### src/rtl/ram_scan_reader.sv
`default_nettype none
// ============================================================================
// Module      : ram_scan_reader
// Description : Walks an address range of a synchronous-read RAM and streams
//               each (address, word) pair out on a valid/ready interface.
// Revision    : 1.0 - initial release
// ============================================================================
module ram_scan_reader #(
  parameter int ADDR_WIDTH   = 5,
  parameter int DATA_WIDTH   = 3,
  parameter int DWELL_CYCLES = 4
) (
  input  logic                  clock,
  input  logic                  reset_n,
  input  logic                  start,
  input  logic                  continuous,
  input  logic                  stop,
  input  logic [ADDR_WIDTH-1:0] start_addr,
  input  logic [ADDR_WIDTH-1:0] end_addr,
  output logic [ADDR_WIDTH-1:0] ram_address,
  output logic                  ram_wren,
  input  logic [DATA_WIDTH-1:0] ram_q,
  output logic [ADDR_WIDTH-1:0] out_addr,
  output logic [DATA_WIDTH-1:0] out_data,
  output logic                  out_valid,
  input  logic                  out_ready,
  output logic                  busy,
  output logic                  done
);

  localparam int CNT_W = (DWELL_CYCLES > 1) ? $clog2(DWELL_CYCLES + 1) : 1;
  localparam logic [CNT_W-1:0] c_dwell_last =
    CNT_W'((DWELL_CYCLES > 0) ? DWELL_CYCLES - 1 : 0);
  localparam bit c_has_dwell = (DWELL_CYCLES > 0);

  typedef enum logic [2:0] {
    S_IDLE    = 3'd0,
    S_ISSUE   = 3'd1,
    S_CAPTURE = 3'd2,
    S_PRESENT = 3'd3,
    S_DWELL   = 3'd4
  } state_t;

  state_t                r_state;
  state_t                w_next_state;

  logic [ADDR_WIDTH-1:0] r_cur_addr;
  logic [ADDR_WIDTH-1:0] r_start_addr;
  logic [ADDR_WIDTH-1:0] r_end_addr;
  logic                  r_continuous;
  logic                  r_stop_pending;
  logic [CNT_W-1:0]      r_dwell_cnt;
  logic [ADDR_WIDTH-1:0] r_ram_address;
  logic [ADDR_WIDTH-1:0] r_out_addr;
  logic [DATA_WIDTH-1:0] r_out_data;
  logic                  r_out_valid;
  logic                  r_done;

  logic                  w_load;
  logic                  w_capture;
  logic                  w_handshake;
  logic                  w_advance;
  logic                  w_to_issue;
  logic                  w_finish;
  logic [ADDR_WIDTH-1:0] w_next_addr;

  // State register
  always_ff @(posedge clock or negedge reset_n) begin
    if (!reset_n) begin
      r_state <= S_IDLE;
    end else begin
      r_state <= w_next_state;
    end
  end

  // Next-state and control decode
  always_comb begin
    w_next_state = r_state;
    w_load       = 1'b0;
    w_capture    = 1'b0;
    w_handshake  = 1'b0;
    w_advance    = 1'b0;
    w_to_issue   = 1'b0;
    w_finish     = 1'b0;
    w_next_addr  = r_cur_addr;

    case (r_state)
      S_IDLE: begin
        if (start) begin
          w_load       = 1'b1;
          w_next_state = S_ISSUE;
        end
      end
      S_ISSUE: begin
        w_next_state = S_CAPTURE;
      end
      S_CAPTURE: begin
        w_capture    = 1'b1;
        w_next_state = S_PRESENT;
      end
      S_PRESENT: begin
        if (out_ready) begin
          w_handshake = 1'b1;
          if (c_has_dwell) begin
            w_next_state = S_DWELL;
          end else begin
            w_advance = 1'b1;
          end
        end
      end
      S_DWELL: begin
        if (r_dwell_cnt == c_dwell_last) begin
          w_advance = 1'b1;
        end
      end
      default: begin
        w_next_state = S_IDLE;
      end
    endcase

    // A pending stop wins over both the range step and the continuous wrap.
    if (w_advance) begin
      if (r_stop_pending) begin
        w_finish     = 1'b1;
        w_next_state = S_IDLE;
      end else if (r_cur_addr != r_end_addr) begin
        w_to_issue   = 1'b1;
        w_next_addr  = r_cur_addr + 1'b1;
        w_next_state = S_ISSUE;
      end else if (r_continuous) begin
        w_to_issue   = 1'b1;
        w_next_addr  = r_start_addr;
        w_next_state = S_ISSUE;
      end else begin
        w_finish     = 1'b1;
        w_next_state = S_IDLE;
      end
    end
  end

  // Scan range, address and stop bookkeeping
  always_ff @(posedge clock or negedge reset_n) begin
    if (!reset_n) begin
      r_cur_addr     <= '0;
      r_start_addr   <= '0;
      r_end_addr     <= '0;
      r_continuous   <= 1'b0;
      r_ram_address  <= '0;
      r_stop_pending <= 1'b0;
      r_done         <= 1'b0;
    end else begin
      r_done <= w_finish;

      if (w_load) begin
        r_start_addr  <= start_addr;
        r_end_addr    <= end_addr;
        r_continuous  <= continuous;
        r_cur_addr    <= start_addr;
        r_ram_address <= start_addr;
      end else if (w_to_issue) begin
        r_cur_addr    <= w_next_addr;
        r_ram_address <= w_next_addr;
      end

      if (w_load) begin
        r_stop_pending <= 1'b0;
      end else if ((r_state != S_IDLE) && stop) begin
        r_stop_pending <= 1'b1;
      end
    end
  end

  // Output stream register and dwell counter
  always_ff @(posedge clock or negedge reset_n) begin
    if (!reset_n) begin
      r_out_addr  <= '0;
      r_out_data  <= '0;
      r_out_valid <= 1'b0;
      r_dwell_cnt <= '0;
    end else begin
      if (w_capture) begin
        r_out_data  <= ram_q;
        r_out_addr  <= r_cur_addr;
        r_out_valid <= 1'b1;
      end else if (w_handshake) begin
        r_out_valid <= 1'b0;
      end

      if (w_handshake || w_advance) begin
        r_dwell_cnt <= '0;
      end else if (r_state == S_DWELL) begin
        r_dwell_cnt <= r_dwell_cnt + 1'b1;
      end
    end
  end

  assign ram_address = r_ram_address;
  assign ram_wren    = 1'b0;
  assign out_addr    = r_out_addr;
  assign out_data    = r_out_data;
  assign out_valid   = r_out_valid;
  assign busy        = (r_state != S_IDLE);
  assign done        = r_done;

endmodule
`default_nettype wire

### config.mk
export PLATFORM = ihp-sg13g2
export DESIGN_NAME = ram_scan_reader
export DESIGN_NICKNAME = d
export VERILOG_FILES = /design/src/rtl/ram_scan_reader.sv
export SDC_FILE = /design/constraint.sdc
export NUM_CORES = 1
export LEC_CHECK = 0
export ABC_AREA = 1
export BUFFER_PORTS_ARGS = -buffer_cell sg13g2_buf_4
export CAP_MARGIN = 20
export CELL_PAD_IN_SITES_DETAIL_PLACEMENT = 2
export CELL_PAD_IN_SITES_GLOBAL_PLACEMENT = 2
export CORE_ASPECT_RATIO = 0.7
export CORE_MARGIN = 20
export CORE_UTILIZATION = 38
export DETAILED_ROUTE_END_ITERATION = 16
export PLACE_DENSITY_LB_ADDON = 0.1
export SYNTH_ARGS = -nofsm -noshare
export SYNTH_HDL_FRONTEND = slang
export SYNTH_SLANG_ARGS = --single-unit
### constraint.sdc
create_clock -name clock -period 1.9 [get_ports clock]
set_input_delay 0.19 -clock clock [delete_from_list [all_inputs] [get_ports clock]]
set_output_delay 0.19 -clock clock [all_outputs]
set_load 0.1 [all_outputs]
==> results.yml <==
floorplan:
  dieArea_mm2: 0.0163
  start_util_pct: 40.9
  row_count: 18
  core_area_mm2: 0.00705
  io_pins: 36
  die_h_um: 113
  chipWidth_um: 144
  tap_cells: 0
yosys:
  yosysTopAreaCellShare_pct: 56.0
  syn_avg_cell_area_um2: 16.8
  ys_seq_area_share_pct: 56.0
  yosys.cell_types.count: 22
  synth_area_leader_cell: "dfrbpq_1"
  synth-main-ff-cell: "dfrbpq_1"
  syn_area_mm2: 0.00289
  ys_ff_latch: 33
  ys_warn_count: 1
  synthCells: 172
  netlist_top_cells_area: "dfrbpq_1 (56%), nand2_1 (9.6%), mux2_1 (6.9%), nand3_1 (6.0%), inv_1 (4.1%)"
  syn_nets: 191
pwr:
  vdd_drop_max_v: 0.00714
  p_per_area_mw_per_mm2: 903
  power.total_w: 0.00322
  p_leak_nw: 234
layout:
  num_antenna_cells: 0
  drive_above_1_share_pct: 22.1
  nFillCells: 445
  fin_nets: 240
  multi_input_area_mm2: 0.00109
  design_area_mm2: 0.00356
  synthToLayoutAreaGrowth_pct: 23.4
  register_area_mm2: 0.00162
global_route:
  grt_use_metal4_pct: 0
  overflow: 0
  metal2_usage_pct: 12.9
  grtUsageTotal_pct: 5.42
  first_global_vias: 1461
  use_metal3_pct: 9.28
  grt_pass1_wl_um: 9580
  antenna_found_initial: 0
  gr-max-usage-layer: "Metal2"
  grt_max_degree: 9
place:
  numPortBuffers: 34
  gp_congestion: 0.548
  dpl-instance-area_mm2: 0.00339
  place_ws_ns: 0.593
  dp_hpwl_um: 4630
worst_setup_path:
  reg2reg_depth: 8
  r2r_slack_ns: 0.59
  worstSetupPathType: "flip-flop to flip-flop"
  cp.required_ns: 2.01
  start_kind: "flip-flop"
  crit_path_end_kind: "flip-flop"
  critPathMaxFanout: 8
  regToRegStartpoint: "ram_address[0]"
  r2r-end: "ram_address[0]"
  worstPathArrival_ns: 1.43
clock_tree:
  hold_buffers: 0
  cts_resized: 0
  cts-root-buf: "buf_4"
  cts_max_path_buffers: 2
  cts_inserted_buffers: 9
  cts_setup_buffers: 0
  cts_tree: "done"
  cts_sinks: 33
  htreeDepth: 3
  cts.reportedPaths.clkPinSlew_ns: 0.04
  clock_latency_ns: 0.23
sta:
  setup_slack_ns: 0.588
  setup_viol: 0
  hold_ws_ns: 0.134
  drv_fanout: 0
  tns_ns: 0
  drv_slew: 0
  max_freq_mhz: 762
  rsz0062_at_grt: "false"
  worstMarginPinSlew_ns: 0.315
  fin_crit_ns: 1.31
  min_period_over_period_pct: 69.1
  relSlewSlack_pct: 87.5
  finalHoldViolCount: 0
  worst_clock_skew_ns: 0.00601
routing:
  ant_nets: 0
  wire_per_inst_um: 26.1
  vias_per_cell: 5.58
  drt_first_pass_iters: 4
  wl_um: 5890
  drt_iter0_drc: 30
  via_count: 1260
  drc: 0
flow_run:
  maxCapViolCount: 0
worst_hold_path:
  holdPathEnd: "r_continuous"
  holdCritStartpoint: "continuous"
  hold_path_depth: 3
  min_path_type: "primary input to flip-flop"
run_status:
  status: "complete, no violations"
## cell usage after synthesis (3+ instances only)
master,instances
o21ai_1,9
xnor2_1,6
nand3_1,19
a21oi_1,5
dfrbpq_1,33
nand2_1,38
mux2_1,11
nor2_1,9
nor2_2,3
inv_1,22
## layout make-up
class | instances | area share, %
sequential | 33 | 45.4
multi-input combinational | 111 | 30.6
timing repair buffer | 43 | 15.7
clock buffer | 9 | 3.67
inverter | 22 | 3.36
clock inverter | 7 | 1.07
tie | 1 | 0.204
## metal layers
layer / up-vias / share of wire [%] / wire (µm)
Metal5: - / 0 / 0
Metal3: 4 / 49 / 2900
Metal2: 578 / 50 / 2970
Metal1: 678 / - / -
Metal4: 0 / 0.31 / 18
## report_power, final
group	internal, W	switching [W]
sequential	0.00136	0.000136
combinational	0.000470	0.000888
clock	0.000184	0.000182
## state kept, by name, summed over array words and instances (netlist names)
register,cells
out_data,3
r_continuous,1
r_dwell_cnt,3
r_start_addr,5
ram_address,5
done,1
out_valid,1
r_stop_pending,1
r_state,3
out_addr,5
r_end_addr,5
## worst max-delay path by stage
stage	start	end	slack, ns
floorplan	ram_address[0]	ram_address[0]	0.50
finish	ram_address[0]	ram_address[0]	0.59
CTS	ram_address[0]	ram_address[0]	0.56
global route	ram_address[0]	ram_address[2]	0.39
detailed placement	ram_address[0]	ram_address[3]	0.59
global placement	r_state[0]	ram_address[3]	0.68
## cells by family after synthesis
kind of cell    Yosys count  synth area share [%]
simple gates             77                  21.7
flops                    33                  56.0
buf+inv                  27                  5.97
compound gates           14                  4.40
mux                      12                  7.61
xor+xnor                  8                  4.02
other cells               1                 0.251
## metrics by stage
| stage | util (%) | std cells |
|---|---|---|
| 5_1_grt | 50.5 | 226 |
| 6_report | 50.5 | 226 |
| 3_5_place_dp | 48.1 | 210 |
| 2_1_floorplan | - | 172 |
| 3_3_place_gp | 48.1 | 210 |
| 4_1_cts | 50.5 | 226 |
## worst max-delay path, cell delays in order (launching register included)
cell	delay (ns)
dfrbpq_1	0.28
xnor2_1	0.13
nand2_1	0.07
nor2b_2	0.15
nand3_1	0.14
nand3_1	0.18
nand2_2	0.13
nand2_1	0.06
nand2_1	0.05
## layout by cell type (no fill, tap or decap), drive strengths merged
cell	instances
a21oi	5
buf	52
dfrbpq	33
inv	29
mux2	12
nand2	40
nand2b	2
nand3	19
nor2	12
nor2b	2
nor3	1
nor4	1
o21ai	9
tielo	1
xnor2	6
xor2	2
Note: power is estimated with default switching activity, not from simulation.
